<file path="config.mk">
export PLATFORM = ihp-sg13g2
export DESIGN_NAME = ledr_channel_rx
export DESIGN_NICKNAME = d
export VERILOG_FILES = /design/src/rtl/ledr_channel_rx.sv
export SDC_FILE = /design/constraint.sdc
export NUM_CORES = 1
export LEC_CHECK = 0
export ABC_AREA = 1
export BUFFER_PORTS_ARGS = -buffer_cell sg13g2_buf_2
export CELL_PAD_IN_SITES_DETAIL_PLACEMENT = 1
export CELL_PAD_IN_SITES_GLOBAL_PLACEMENT = 2
export CORE_ASPECT_RATIO = 0.6
export CORE_MARGIN = 24
export CORE_UTILIZATION = 25
export CTS_BUF_LIST = sg13g2_buf_16
export CTS_CLUSTER_SIZE = 5
export DETAILED_ROUTE_END_ITERATION = 16
export PLACE_DENSITY = 0.58
export SETUP_SLACK_MARGIN = 0.3
export SLEW_MARGIN = 10
export SYNTH_ARGS = -nofsm -noshare
export SYNTH_HDL_FRONTEND = slang
export SYNTH_SLANG_ARGS = --single-unit
</file>
<file path="constraint.sdc">
create_clock -name clk -period 1.1 [get_ports clk]
set_input_delay 0.165 -clock clk [delete_from_list [all_inputs] [get_ports clk]]
set_output_delay 0.165 -clock clk [all_outputs]
set_load 0.03 [all_outputs]
</file>
<file path="src/rtl/ledr_channel_rx.sv">
// LEDR channel receiver: synchronizes d/r rails, detects phase toggles, decodes tokens into an output FIFO.
// Optional feature macro LEDR_RX_ACK_EN: adds ledr_ack and stalls capture on a full FIFO instead of dropping.
module ledr_channel_rx #(
  parameter int unsigned WIDTH       = 1,
  parameter int unsigned SYNC_STAGES = 2,
  parameter int unsigned SETTLE      = 2,
  parameter int unsigned FIFO_DEPTH  = 4,
  parameter int unsigned SKEW_MAX    = 255
) (
  input  logic             clk,
  input  logic             rst_n,
  input  logic [WIDTH-1:0] ledr_d,
  input  logic [WIDTH-1:0] ledr_r,
  output logic [WIDTH-1:0] out_data,
  output logic             out_valid,
  input  logic             out_ready,
  output logic             overflow,
  output logic             skew_err,
  input  logic             err_clr
`ifdef LEDR_RX_ACK_EN
  ,
  output logic             ledr_ack
`endif
);

  localparam int unsigned CNT_MAX = (SETTLE > SKEW_MAX) ? SETTLE : SKEW_MAX;
  localparam int unsigned CNT_W   = $clog2(CNT_MAX + 1);
  localparam int unsigned PTR_W   = $clog2(FIFO_DEPTH);
  localparam int unsigned FILL_W  = $clog2(FIFO_DEPTH + 1);

  localparam logic [2:0] ST_IDLE    = 3'd0;
  localparam logic [2:0] ST_SKEW    = 3'd1;
  localparam logic [2:0] ST_SETTLE  = 3'd2;
  localparam logic [2:0] ST_CAPTURE = 3'd3;
  localparam logic [2:0] ST_RESYNC  = 3'd4;

  logic [WIDTH-1:0] d_sync_q [SYNC_STAGES];
  logic [WIDTH-1:0] r_sync_q [SYNC_STAGES];
  logic [WIDTH-1:0] d_s, ph;
  logic             all_new, none_new, all_same;

  logic [2:0]       state_q, state_d;
  logic [CNT_W-1:0] cnt_q, cnt_d;
  logic             p_q, p_d;
  logic             push_q, push_d;
  logic [WIDTH-1:0] push_data_q, push_data_d;
  logic             skew_set;

  logic [WIDTH-1:0]  mem_q [FIFO_DEPTH];
  logic [PTR_W-1:0]  wr_ptr_q, wr_ptr_d, rd_ptr_q, rd_ptr_d;
  logic [FILL_W-1:0] fill_q, fill_d;
  logic              out_valid_q, out_valid_d;
  logic [WIDTH-1:0]  out_data_q, out_data_d;
  logic              overflow_q, overflow_d, skew_err_q, skew_err_d;
  logic              pop, full, wr_en, drop;

  // Per-rail synchronizer chains
  always_ff @(posedge clk or negedge rst_n) begin
    if (!rst_n) begin
      for (int s = 0; s < SYNC_STAGES; s++) begin
        d_sync_q[s] <= '0;
        r_sync_q[s] <= '0;
      end
    end else begin
      d_sync_q[0] <= ledr_d;
      r_sync_q[0] <= ledr_r;
      for (int s = 1; s < SYNC_STAGES; s++) begin
        d_sync_q[s] <= d_sync_q[s-1];
        r_sync_q[s] <= r_sync_q[s-1];
      end
    end
  end

  assign d_s      = d_sync_q[SYNC_STAGES-1];
  assign ph       = d_s ^ r_sync_q[SYNC_STAGES-1];
  assign all_new  = (ph == {WIDTH{~p_q}});
  assign none_new = (ph == {WIDTH{p_q}});
  assign all_same = (ph == '0) || (ph == '1);

  assign pop  = out_valid_q & out_ready;
  assign full = (fill_q == FILL_W'(FIFO_DEPTH));

  // Token detection FSM
  always_comb begin
    state_d     = state_q;
    cnt_d       = cnt_q;
    p_d         = p_q;
    push_d      = 1'b0;
    push_data_d = push_data_q;
    skew_set    = 1'b0;
    case (state_q)
      ST_IDLE: begin
        if (all_new) begin
          state_d = ST_SETTLE;
          cnt_d   = CNT_W'(1);
        end else if (!none_new) begin
          state_d = ST_SKEW;
          cnt_d   = CNT_W'(1);
        end
      end
      ST_SKEW: begin
        if (all_new) begin
          state_d = ST_SETTLE;
          cnt_d   = CNT_W'(1);
        end else if (none_new) begin
          state_d = ST_IDLE;
        end else if (cnt_q == CNT_W'(SKEW_MAX)) begin
          skew_set = 1'b1;
          state_d  = ST_RESYNC;
        end else begin
          cnt_d = cnt_q + CNT_W'(1);
        end
      end
      ST_SETTLE: begin
        if (!all_new) begin
          state_d = ST_SKEW;
          cnt_d   = CNT_W'(1);
        end else if (cnt_q == CNT_W'(SETTLE)) begin
          state_d = ST_CAPTURE;
        end else begin
          cnt_d = cnt_q + CNT_W'(1);
        end
      end
      ST_CAPTURE: begin
`ifdef LEDR_RX_ACK_EN
        if (!full || pop) begin
          push_d      = 1'b1;
          push_data_d = d_s;
          p_d         = ~p_q;
          state_d     = ST_IDLE;
        end
`else
        push_d      = 1'b1;
        push_data_d = d_s;
        p_d         = ~p_q;
        state_d     = ST_IDLE;
`endif
      end
      ST_RESYNC: begin
        if (all_same) begin
          p_d     = ph[0];
          state_d = ST_IDLE;
        end
      end
      default: state_d = ST_IDLE;
    endcase
  end

  // FIFO and sticky error next-state; push is applied one cycle after CAPTURE
  always_comb begin
    wr_en = push_q & (~full | pop);
`ifdef LEDR_RX_ACK_EN
    drop  = 1'b0;
`else
    drop  = push_q & full & ~pop;
`endif
    wr_ptr_d    = wr_ptr_q + PTR_W'(wr_en);
    rd_ptr_d    = rd_ptr_q + PTR_W'(pop);
    fill_d      = fill_q + FILL_W'(wr_en) - FILL_W'(pop);
    out_valid_d = (fill_d != '0);
    out_data_d  = '0;
    if (out_valid_d) begin
      if (wr_en && (rd_ptr_d == wr_ptr_q)) out_data_d = push_data_q;
      else                                 out_data_d = mem_q[rd_ptr_d];
    end
    overflow_d = drop | (overflow_q & ~err_clr);
    skew_err_d = skew_set | (skew_err_q & ~err_clr);
  end

  always_ff @(posedge clk or negedge rst_n) begin
    if (!rst_n) begin
      state_q     <= ST_IDLE;
      cnt_q       <= '0;
      p_q         <= 1'b0;
      push_q      <= 1'b0;
      push_data_q <= '0;
      wr_ptr_q    <= '0;
      rd_ptr_q    <= '0;
      fill_q      <= '0;
      out_valid_q <= 1'b0;
      out_data_q  <= '0;
      overflow_q  <= 1'b0;
      skew_err_q  <= 1'b0;
    end else begin
      state_q     <= state_d;
      cnt_q       <= cnt_d;
      p_q         <= p_d;
      push_q      <= push_d;
      push_data_q <= push_data_d;
      wr_ptr_q    <= wr_ptr_d;
      rd_ptr_q    <= rd_ptr_d;
      fill_q      <= fill_d;
      out_valid_q <= out_valid_d;
      out_data_q  <= out_data_d;
      overflow_q  <= overflow_d;
      skew_err_q  <= skew_err_d;
    end
  end

  always_ff @(posedge clk or negedge rst_n) begin
    if (!rst_n) begin
      for (int i = 0; i < FIFO_DEPTH; i++) mem_q[i] <= '0;
    end else if (wr_en) begin
      mem_q[wr_ptr_q] <= push_data_q;
    end
  end

  assign out_data  = out_data_q;
  assign out_valid = out_valid_q;
  assign overflow  = overflow_q;
  assign skew_err  = skew_err_q;

`ifdef LEDR_RX_ACK_EN
  // Ack follows the flipped phase once the token lands in the FIFO
  logic ack_q, ack_d;
  assign ack_d = wr_en ? p_q : ack_q;

  always_ff @(posedge clk or negedge rst_n) begin
    if (!rst_n) ack_q <= 1'b0;
    else        ack_q <= ack_d;
  end

  assign ledr_ack = ack_q;
`endif

endmodule
</file>
Word level (Yosys, flattened, before mapping). Cells that the tools add are included.

Flip-flop bits (word level): 33. Logic and storage cells: 98. Bits of input ports: 6.

$lt $le $gt $ge: 3. Bitwise logic cells: 16. Add/sub/neg operators: 5. Reduce and logical (&&, ||, !) cells: 8. Muxes and demuxes: 30. Eq/ne operators: 16.

Operators by type and width (count): $mux 8 (7); $pmux 8 s3 (1); $mux 3 (7); $ne 3x3->1 const B (5); $mux 1 (10); $pmux 3 s3 (1); $add 8x1->8 const B (1); $eq 8x2->1 const B (1); $eq 8x8->1 const B (1); $and 1x1->1 (6); $eq 3x2->1 const B (2); $eq 3x3->1 const B (2); $ge 3x3->1 const B (2); $not 2->3 (2); $reduce_bool 3->1 (2); $reduce_and 5->1 (1); $add 2x1->2 (2); $bwmux 4 (1); $ne 4x4->1 const B (1); $not 1->1 (4); $add 3x1->3 (1); $eq 3x1->1 const B (1); $logic_not 3->1 (1); $lt 3x1->1 const B (1); other kinds (11) (15).

Longest topological paths before layout. Gate-level depths: netlist of the first run.

Word-level depth: 8. Mapped depth: 10.

Least setup slack after synthesis of the first run. Ideal clock, no wire load.

Kind: register -> register. Start: register out_valid_q, in the netlist out_valid. End: register out_data_q, in the netlist out_data. Setup slack: 0.086 ns. Clock period less this slack: 1.014 ns. Arrival: 0.894 ns. Buffers on the path: 0. Data required time: 0.980 ns. Cell stages (with the launch flop): 10. Cell sequence: dfrbpq_1 > nand2_1 > inv_1 > nand2_1 > nand2_1 > o21ai_1 > xnor2_1 > nand2_1 > nor2_1 > nor2_1.

Word-level cells in the longest chain between the ends: 8. Elaborated cells between the ends (all ways): 15. Those cells by class: 3 x add/sub; 1 x eq/ne; 5 x mux; 4 x bitwise; 2 x reduce/logical.

Ends and longest elaborated chain: start, declared (RTL line 52) `logic out_valid_q, out_valid_d;`; start signal, assigned (RTL line 193) `out_valid_q <= out_valid_d;`; $and 1x1->1 * (RTL line 80) `assign pop = out_valid_q & out_ready;`; branches (longest 6 deep; another with $add 3x1->3); $mux 1 * (RTL line 162) `if (out_valid_d) begin`; net out_data_d (RTL line 53) `logic [WIDTH-1:0] out_data_q, out_data_d;`; end signal, assigned (RTL line 194) `out_data_q <= out_data_d;`; end, declared (RTL line 53).

Mark *: on every way through the listed nets, which the timed path passes. The select of a mux whose other input is x is not followed. A chain may end at the register's enable or synchronous reset.

Final worst setup path of the first run.
Start: register p_q. End: register cnt_q[4].

Word-level cells in the longest chain between the ends: 4. Elaborated cells between the ends (all ways): 12. Those cells by class: 6 x eq/ne; 4 x mux; 1 x bitwise; 1 x reduce/logical.

Ends and longest elaborated chain: start, declared (RTL line 44) `logic p_q, p_d;`; start signal, assigned (RTL line 187) `p_q <= p_d;`; $not 1->1 (RTL line 76) `assign all_new = (ph == {WIDTH{~p_q}});`; $eq 1x1->1 (RTL line 76); $ne 3x3->1 (no source line), or another cell as far along; $reduce_and 5->1 (no source line) / $pmux 8 s3 (equally long branches); end signal, assigned (RTL line 186) `cnt_q <= cnt_d;`; end, declared (RTL line 43) `logic [CNT_W-1:0] cnt_q, cnt_d;`.

Several ways; a longest one is shown, not always the timed one.

==> out/qor.csv, run 1 <==
metric,value,unit
netlist area before placement,2910,um2
fmax,959,MHz
worst hold path stage count,1,
VDD IR max,18500,uV
pin count of the biggest net entering global routing,9,
Arrival @ worst endpoint,1.09,ns
first-pass GRT wire length,9300,um
Critical-path top delay cell,dfrbpq_2,
vias after detailed routing,1352,
number of tap cells inserted,0,
"critical path, cell by cell","xnor2_1, xnor2_1, buf_2, nand2_2, and2_2, nor2_2, nand2_1, nand2_1",
Startpoint Class,register,
Syn Inst Count,188,
max-slew headroom at the worst pin,89.9,%
max-fanout violation count,0,
destination of the worst register-to-register timing path,cnt_q[4],
RePlAce Congestion,0.470,
number of search-and-repair iterations in the first detailed-routing pass,4,
worst hold-check path type,in2reg,
outcome,finished clean,
CORE AREA,11000,um2
Final Worst Setup Slack,0.0567,ns
DPL Wire Length,3780,um
number of vias per cell,5.32,
Port Buffers,9,
leakage,442,nW
total routed wirelength,5680,um
worst min-delay path startpoint,ledr_d,
Die X,187,um
unrepaired setup endpoints after global routing,true,
Clock Pin Slew Worst Setup and Hold Paths,0.02,ns
Max-Cap Viols,0,
peak fanout along the critical path,7,
all-layer global routing usage,3.34,%
synthesis-to-finish area growth,35.5,%
via count of the first global-routing pass,1519,
Yosys Warn Count,1,
grt ovf,0,
number of clock buffers inserted by TritonCTS,9,
wire length per cell,22.4,um
Setup Skew,0.00380,ns
"Distinct cells, synth",20,
slowest cell delay on critical path,0.18,ns
Critical path buffers and inverters,1,
number of antenna violations at the first check in global routing,0,
CTS sink count,32,
vertical die dimension,132,um
Syn Nets,194,
total power after layout,5.42,mW
capturing element type of the critical path,register,
worst setup path class,reg2reg,
endpoint with the worst hold slack,d_sync_q[1],
sequential element share of the synthesized area,53.9,%
launching point of the worst reg2reg path,p_q,
standard-cell row count,21,
CTS tree,built,
worst slack after detailed placement,0.0179,ns
drc violations,0,
Placed Instances,205,
net total in the final layout,255,
slew at the pin closest to its max-slew limit,0.253,ns
layout cell share with drive strength beyond 1,35.0,%
total of endpoints with negative setup slack in the final report,0,
clock latency of the later-clocked register in the worst-skew pair,0.16,ns
CTS H-tree depth,3,
1st-iter DRT viols,52,
P per Cell Area,1370,nW/um2
count of antenna diodes in the layout,0,
synthesized area per cell,15.5,um2
number of ports placed on the die boundary,10,
synthesized flop and latch total,32,
total count of hold-check failures in the final report,0,
Clk Tree Root Cell,buf_16,
total die area,24600,um2
CP top delay family,simple AND/OR/NAND/NOR gates,
Layout Cells excl Fill,254,
worst setup slack for register-to-register paths,0.06,ns
final critical path time including I/O delays and setup,1.04,ns
part of the cycle the worst path needs,94.8,%
Antenna Nets Post-Route,0,
CP Data Required Time,1.14,ns
depth of the most critical reg-to-reg path,8,
worst-case clock buffer depth,2,
final max-slew violation count,0,
initial core utilization,26.3,%
## sequential cells by signal, indices dropped and copies added (netlist names), 2 cells and up
name      count
fill_q        3
mem_q         4
rd_ptr_q      2
r_sync_q      2
cnt_q         8
wr_ptr_q      2
state_q       2
## worst register-to-register path, stage delays in order, from the launching register on
cell      delay (ns)
dfrbpq_2        0.18
xnor2_1         0.12
xnor2_1         0.15
buf_2           0.12
nand2_2         0.05
and2_2          0.15
nor2_2          0.06
nand2_1         0.05
nand2_1         0.04
## layout make-up
cell class / instances / area [um2]
clock inverter: 7 / 38.1
sequential: 32 / 1570
inverter: 22 / 125
fill: 810 / 7110
timing repair buffer: 51 / 445
clock buffer: 9 / 408
multi-input combinational: 133 / 1350
## cell usage in the layout (no fill, tap or decap), types with 2 or more instances in the layout
| master | netlist | routed |
|---|---|---|
| nand2_1 | 57 | 36 |
| buf_16 | 0 | 9 |
| dfrbpq_2 | 0 | 4 |
| nor2_1 | 19 | 6 |
| nand2b_2 | 1 | 2 |
| inv_1 | 22 | 28 |
| o21ai_1 | 7 | 7 |
| buf_1 | 0 | 29 |
| xnor2_1 | 15 | 15 |
| nor2_2 | 9 | 22 |
| buf_8 | 1 | 2 |
| xor2_1 | 2 | 2 |
| nand3_1 | 10 | 10 |
| dfrbpq_1 | 32 | 28 |
| nand2_2 | 3 | 24 |
| buf_2 | 0 | 19 |
## what timing repair did
item / 4_1_cts / 5_1_grt
pin swaps: 12 / 20
endpoints found under the setup margin: 20 / 21
hold buffers: 0 / 0
setup buffers: 25 / 8
gates resized for setup: 20 / 24
## kinds of logic after synthesis
| family | synth area share [%] |
|---|---|
| compound gates | 3.43 |
| xor+xnor | 8.48 |
| buf+inv | 4.93 |
| flops | 53.9 |
| simple gates | 29.3 |
## stage by stage
| step | util [%] | setup TNS, ns | hold WS, ns | area, um2 |
|---|---|---|---|---|
| after floorplan | - | 0 | 0.184 | 2940 |
| after global placement | 27.8 | 0 | 0.185 | 3070 |
| after detailed placement | 27.8 | 0 | 0.185 | 3070 |
| after CTS | 34.5 | 0 | 0.0823 | 3810 |
| after global routing | 35.7 | -0.253 | 0.0733 | 3940 |
| final | 35.7 | 0 | 0.0937 | 3940 |
## cell usage after synthesis, drive strengths merged
master  number  area (um2)
a21o         1        12.7
a21oi        2        23.6
and2         1        9.07
buf          1        23.6
dfrbpq      32        1570
inv         22         120
nand2       60         446
nand2b       3        32.7
nand3       10        90.7
nor2        28         236
nor2b        2        18.1
nor3         1        9.07
nor4         1        10.9
o21ai        7        63.5
xnor2       15         218
xor2         2        29.0
## per-layer routing
| metal | up-vias | wire length (um) | global-route usage (%) |
|---|---|---|---|
| Metal3 | 8 | 2660 | 5.51 |
| Metal1 | 732 | - | - |
| Metal4 | 0 | 52 | 0 |
| Metal2 | 612 | 2980 | 8.17 |
| Metal5 | - | 0 | 0 |
## power by group
| part | total, mW | internal [mW] | switching, mW |
|---|---|---|---|
| combinational | 1.55 | 0.692 | 0.861 |
| sequential | 2.21 | 2.05 | 0.157 |
| clock | 1.66 | 1.20 | 0.453 |
| total | 5.42 | 3.95 | 1.47 |
## how the worst max path moves through the flow
stage               slack [ns]  endpoint  cells past startpoint         from
floorplan                 0.15  cnt_q[7]                      8          p_q
global placement          0.03  cnt_q[6]                      7          p_q
detailed placement        0.02  cnt_q[4]                      7          p_q
CTS                       0.05  cnt_q[4]                      8          p_q
global route             -0.04  cnt_q[4]                      8  r_sync_q[0]
finish                    0.06  cnt_q[4]                      8          p_q
No activity file was read; power rests on OpenSTA's default activity.
==> inputs of run 2 (changes only) <==
--- a/config.mk
+++ b/config.mk
@@ -11,11 +11,11 @@
 export CELL_PAD_IN_SITES_GLOBAL_PLACEMENT = 2
 export CORE_ASPECT_RATIO = 0.6
 export CORE_MARGIN = 24
-export CORE_UTILIZATION = 25
+export CORE_UTILIZATION = 39
 export CTS_BUF_LIST = sg13g2_buf_16
 export CTS_CLUSTER_SIZE = 5
 export DETAILED_ROUTE_END_ITERATION = 16
-export PLACE_DENSITY = 0.58
+export PLACE_DENSITY = 0.83
 export SETUP_SLACK_MARGIN = 0.3
 export SLEW_MARGIN = 10
 export SYNTH_ARGS = -nofsm -noshare
==> out/qor.csv, run 2 (synthesis gave the netlist of run 1 again) <==
metric,value,unit
fillers,482,
quantity of hold-fixing buffers added after cts,0,
final critical path time including I/O delays and setup,1.13,ns
number of flip-flops in the largest register,8,
CTS H-tree depth,3,
part of the cycle the worst path needs,103,%
pin count of the biggest net entering global routing,9,
total count of hold-check failures in the final report,0,
peak fanout along the critical path,4,
outcome,"finished, violations left",
RePlAce Congestion,0.493,
final max-slew violation count,0,
all-layer global routing usage,4.69,%
CP Data Required Time,1.14,ns
max-fanout violation count,0,
first-pass GRT wire length,9240,um
Arrival @ worst endpoint,1.17,ns
most frequent cells in the layout,"37 x buf_1, 35 x nand2_2, 28 x dfrbpq_1",
number of vias per cell,5.35,
VDD IR max,16700,uV
total routed wirelength,6330,um
fmax,884,MHz
capturing element type of the critical path,register,
CTS tree,built,
count of antenna diodes in the layout,0,
number of antenna violations at the first check in global routing,0,
synthesis-to-finish area growth,39.7,%
Clk Tree Root Cell,buf_16,
P per Cell Area,1390,nW/um2
slew at the pin closest to its max-slew limit,0.235,ns
clock latency of the later-clocked register in the worst-skew pair,0.16,ns
most flop-heavy register,cnt_q,
1st-iter DRT viols,54,
worst-case clock buffer depth,2,
number of tap cells inserted,0,
CORE AREA,7160,um2
most frequent standard cell in the layout excluding fill and tap cells,buf_1,
leakage,196,nW
Die X,160,um
Max-Cap Viols,0,
Fin Setup TNS,-0.155,ns
via count of the first global-routing pass,1465,
number of ports placed on the die boundary,10,
initial core utilization,40.7,%
net total in the final layout,261,
Largest regs,"cnt_q (8), mem_q (4), fill_q (3)",
worst hold-check path type,in2reg,
vertical die dimension,115,um
worst setup path class,reg2reg,
CTS sink count,32,
total die area,18300,um2
DPL Wire Length,3880,um
Antenna Nets Post-Route,0,
number of search-and-repair iterations in the first detailed-routing pass,4,
Setup Skew,0.00114,ns
number of clock buffers inserted by TritonCTS,9,
grt ovf,0,
max-slew headroom at the worst pin,90.6,%
Clock Pin Slew Worst Setup and Hold Paths,0.02,ns
wire length per cell,24.3,um
worst hold slack,0.0945,ns
total power after layout,5.64,mW
drc violations,0,
unrepaired setup endpoints after global routing,true,
layout cell share with drive strength beyond 1,37.7,%
vias after detailed routing,1392,
violated checks,setup timing,
Startpoint Class,register,
standard-cell row count,17,
Final Worst Setup Slack,-0.0308,ns
Port Buffers,9,
total of endpoints with negative setup slack in the final report,9,
[run 2: cell count changes in the layout (fill, tap and decap cells not counted), sizes merged]
| cell | change |
|---|---|
| buf | +6 |
[run 2: worst max-delay path: stages (launching register included)]
cell and delay (ns):
dfrbpq_2 0.18, xnor2_1 0.13, xnor2_1 0.13, buf_2 0.11, nor2_2 0.08, nor2_2 0.06, nand2b_2 0.14, buf_8 0.10
nand2_2 0.04, nand2_2 0.05
[run 2: metal layers]
| metal | part of all wire (%) | up-vias | global-route usage, % | wire [um] |
|---|---|---|---|---|
| Metal1 | - | 741 | - | - |
| Metal2 | 58 | 634 | 12.3 | 3670 |
| Metal3 | 40 | 17 | 7.20 | 2560 |
| Metal4 | 1.6 | 0 | 0 | 101 |
| Metal5 | 0 | - | 0 | 0 |
[run 2: power breakdown]
part	switching [mW]	internal [mW]	total, mW
Sequential	0.163	2.05	2.22
Combinational	0.985	0.793	1.78
Clock	0.438	1.20	1.64
[run 2: final cells by class]
| cell class | count | area (um2) | share of cell area [%] |
|---|---|---|---|
| multi-input combinational | 133 | 1380 | 34.0 |
| timing repair buffer | 57 | 528 | 13.0 |
| sequential | 32 | 1570 | 38.7 |
| inverter | 22 | 134 | 3.30 |
| clock buffer | 9 | 408 | 10.0 |
| clock inverter | 7 | 38.1 | 0.937 |
[run 2: what timing repair did]
| item | CTS | global route |
|---|---|---|
| setup buffers | 26 | 13 |
| setup endpoints to repair | 20 | 21 |
| gates resized for setup | 20 | 36 |
| pin swaps | 24 | 28 |
[run 2: worst paths after layout]
| path | from | to | slack [ns] | cells past startpoint |
|---|---|---|---|---|
| max | p_q | cnt_q[3] | -0.03 | 9 |
| min | ledr_d | d_sync_q[1] | 0.09 | 1 |
| max reg2reg | p_q | cnt_q[3] | -0.03 | 9 |
| min reg2reg | r_sync_q[1] | r_sync_q[0] | 0.19 | 0 |
| max in group asynchronous | rst_n | r_sync_q[1] | 0.56 | 2 |
| min in group asynchronous | rst_n | rd_ptr_q[1] | 0.24 | 1 |
[run 2: metrics by stage]
stage | utilization [%] | std cells | setup WS, ns | area [um2]
3_5_place_dp | 42.8 | 205 | -0.0288 | 3070
5_1_grt | 56.8 | 260 | -0.126 | 4060
2_1_floorplan | - | 188 | 0.149 | 2940
4_1_cts | 53.0 | 247 | 0.0282 | 3790
3_3_place_gp | 42.8 | 205 | 0.0535 | 3070
6_report | 56.8 | 260 | -0.0308 | 4060
==> inputs of run 3 (changes only) <==
==> constraint.sdc (replaced) <==
create_clock -name clk -period 1.1 [get_ports clk]
set_input_delay 0.22 -clock clk [delete_from_list [all_inputs] [get_ports clk]]
set_output_delay 0.22 -clock clk [all_outputs]
set_load 0.03 [all_outputs]
==> out/qor.csv, run 3 (synthesis gave the netlist of run 1 again) <==
metric,value,unit
fraction of Metal3 tracks used by global routing,6.73,%
final max-slew violation count,0,
number of antenna violations at the first check in global routing,0,
DR WL Metal3,2440,um
Startpoint Class,register,
final critical path time including I/O delays and setup,1.12,ns
Largest regs,"cnt_q (8), mem_q (4), fill_q (3)",
Setup Skew,0.00152,ns
Arrival @ worst endpoint,1.16,ns
initial core utilization,40.7,%
vias after detailed routing,1374,
total die area,18300,um2
Clock Pin Slew Worst Setup and Hold Paths,0.02,ns
all-layer global routing usage,4.50,%
Clk Tree Root Cell,buf_16,
total count of hold-check failures in the final report,0,
Die X,160,um
CP Data Required Time,1.14,ns
Placed Instances,207,
wire length per cell,23.3,um
vertical die dimension,115,um
worst setup path class,reg2reg,
GR Util Metal4,0.130,%
clock latency of the later-clocked register in the worst-skew pair,0.16,ns
number of search-and-repair iterations in the first detailed-routing pass,5,
standard-cell row count,17,
layout cell share with drive strength beyond 1,43.2,%
Detail Route Metal4 WL,153,um
number of vias per cell,5.50,
most flop-heavy register,cnt_q,
CTS sink count,32,
most frequent cells in the layout,"42 x nand2_2, 30 x buf_1, 26 x inv_1",
Layout Cells excl Fill,250,
number of tap cells inserted,0,
number of flip-flops in the largest register,8,
CORE AREA,7160,um2
worst hold-check path type,in2reg,
number of ports placed on the die boundary,10,
pin count of the biggest net entering global routing,9,
depth of the most critical reg-to-reg path,9,
placed cell area,3080,um2
GR Util Metal2,11.9,%
total routed wirelength,5820,um
drc violations,0,
grt ovf,0,
total power after layout,5.50,mW
part of the cycle the worst path needs,102,%
most frequent standard cell in the layout excluding fill and tap cells,nand2_2,
GRT busiest layer,Metal2,
peak fanout along the critical path,3,
VDD IR max,10800,uV
max-slew headroom at the worst pin,91.3,%
Final Worst Setup Slack,-0.0215,ns
P per Cell Area,1380,nW/um2
RePlAce Congestion,0.497,
1st-iter DRT viols,47,
CTS H-tree depth,3,
slew at the pin closest to its max-slew limit,0.217,ns
number of clock buffers inserted by TritonCTS,9,
worst hold path stage count,1,
leakage,203,nW
count of antenna diodes in the layout,0,
net total in the final layout,251,
Metal2 Wirelength,3220,um
via count of the first global-routing pass,1451,
fmax,892,MHz
Max-Cap Viols,0,
first-pass GRT wire length,9130,um
CTS tree,built,
total of endpoints with negative setup slack in the final report,9,
synthesis-to-finish area growth,36.6,%
capturing element type of the critical path,register,
Fin Setup TNS,-0.100,ns
Antenna Nets Post-Route,0,
violated checks,setup timing,
post-route design area,3980,um2
unrepaired setup endpoints after global routing,true,
outcome,"finished, violations left",
Port Buffers,9,
worst-case clock buffer depth,2,
max-fanout violation count,0,
DPL Wire Length,3960,um
## run 3: changes by cell type in the layout (fill, tap and decap cells not counted), moves of 2 or more
cell	change
nand2_2	+7
dfrbpq_2	+5
buf_8	-3
nand2_1	-7
dfrbpq_1	-5
buf_1	-7
inv_2	+2
## run 3: timing repair
item / 4_1_cts / 5_1_grt
gates resized for setup: 29 / 34
cloned: 0 / 0
pin swaps: 21 / 28
hold buffers: 0 / 0
endpoints found under the setup margin: 20 / 21
setup buffers: 19 / 8
## run 3: worst paths after layout
| kind | start | endpoint | slack (ns) |
|---|---|---|---|
| worst max-delay path | p_q | state_q[1] | -0.02 |
| worst min-delay path | ledr_r | r_sync_q[1] | 0.15 |
| worst max register to register | p_q | state_q[1] | -0.02 |
| worst min register to register | d_sync_q[1] | d_s | 0.19 |
| max in group asynchronous | rst_n | d_sync_q[1] | 0.51 |
| min in group asynchronous | rst_n | cnt_q[1] | 0.30 |
## run 3: cell type report
type                       count  area [um2]
fill                         471        3180
sequential                    32        1580
multi-input combinational    133        1410
clock buffer                   9         408
timing repair buffer          47         406
inverter                      22         125
clock inverter                 7        38.1
## run 3: layer usage
layer / vias to the layer above / share of wire, %
Metal5: - / 0
Metal1: 722 / -
Metal2: 636 / 55
Metal3: 16 / 42
Metal4: 0 / 2.6
## run 3: power by group
group          internal, mW  switching (mW)
registers              2.06           0.174
logic                 0.682           0.945
clock network          1.20           0.438
## run 3: worst max-delay path, cell delays in order (launching register included)
cell and delay [ns]:
dfrbpq_2 0.18, xnor2_1 0.11, xnor2_1 0.17, nor2_2 0.10, buf_2 0.10, buf_1 0.06
buf_1 0.06, buf_1 0.07, buf_1 0.08, buf_1 0.08
## run 3: metrics by stage
step                      worst slack, ns  hold WS (ns)  util, %
after floorplan                     0.149         0.184        -
after global placement             0.0290         0.187     43.1
after detailed placement          -0.0247         0.186     43.1
after CTS                          0.0486         0.140     52.9
after global routing               -0.126         0.138     55.6
final                             -0.0215         0.151     55.6
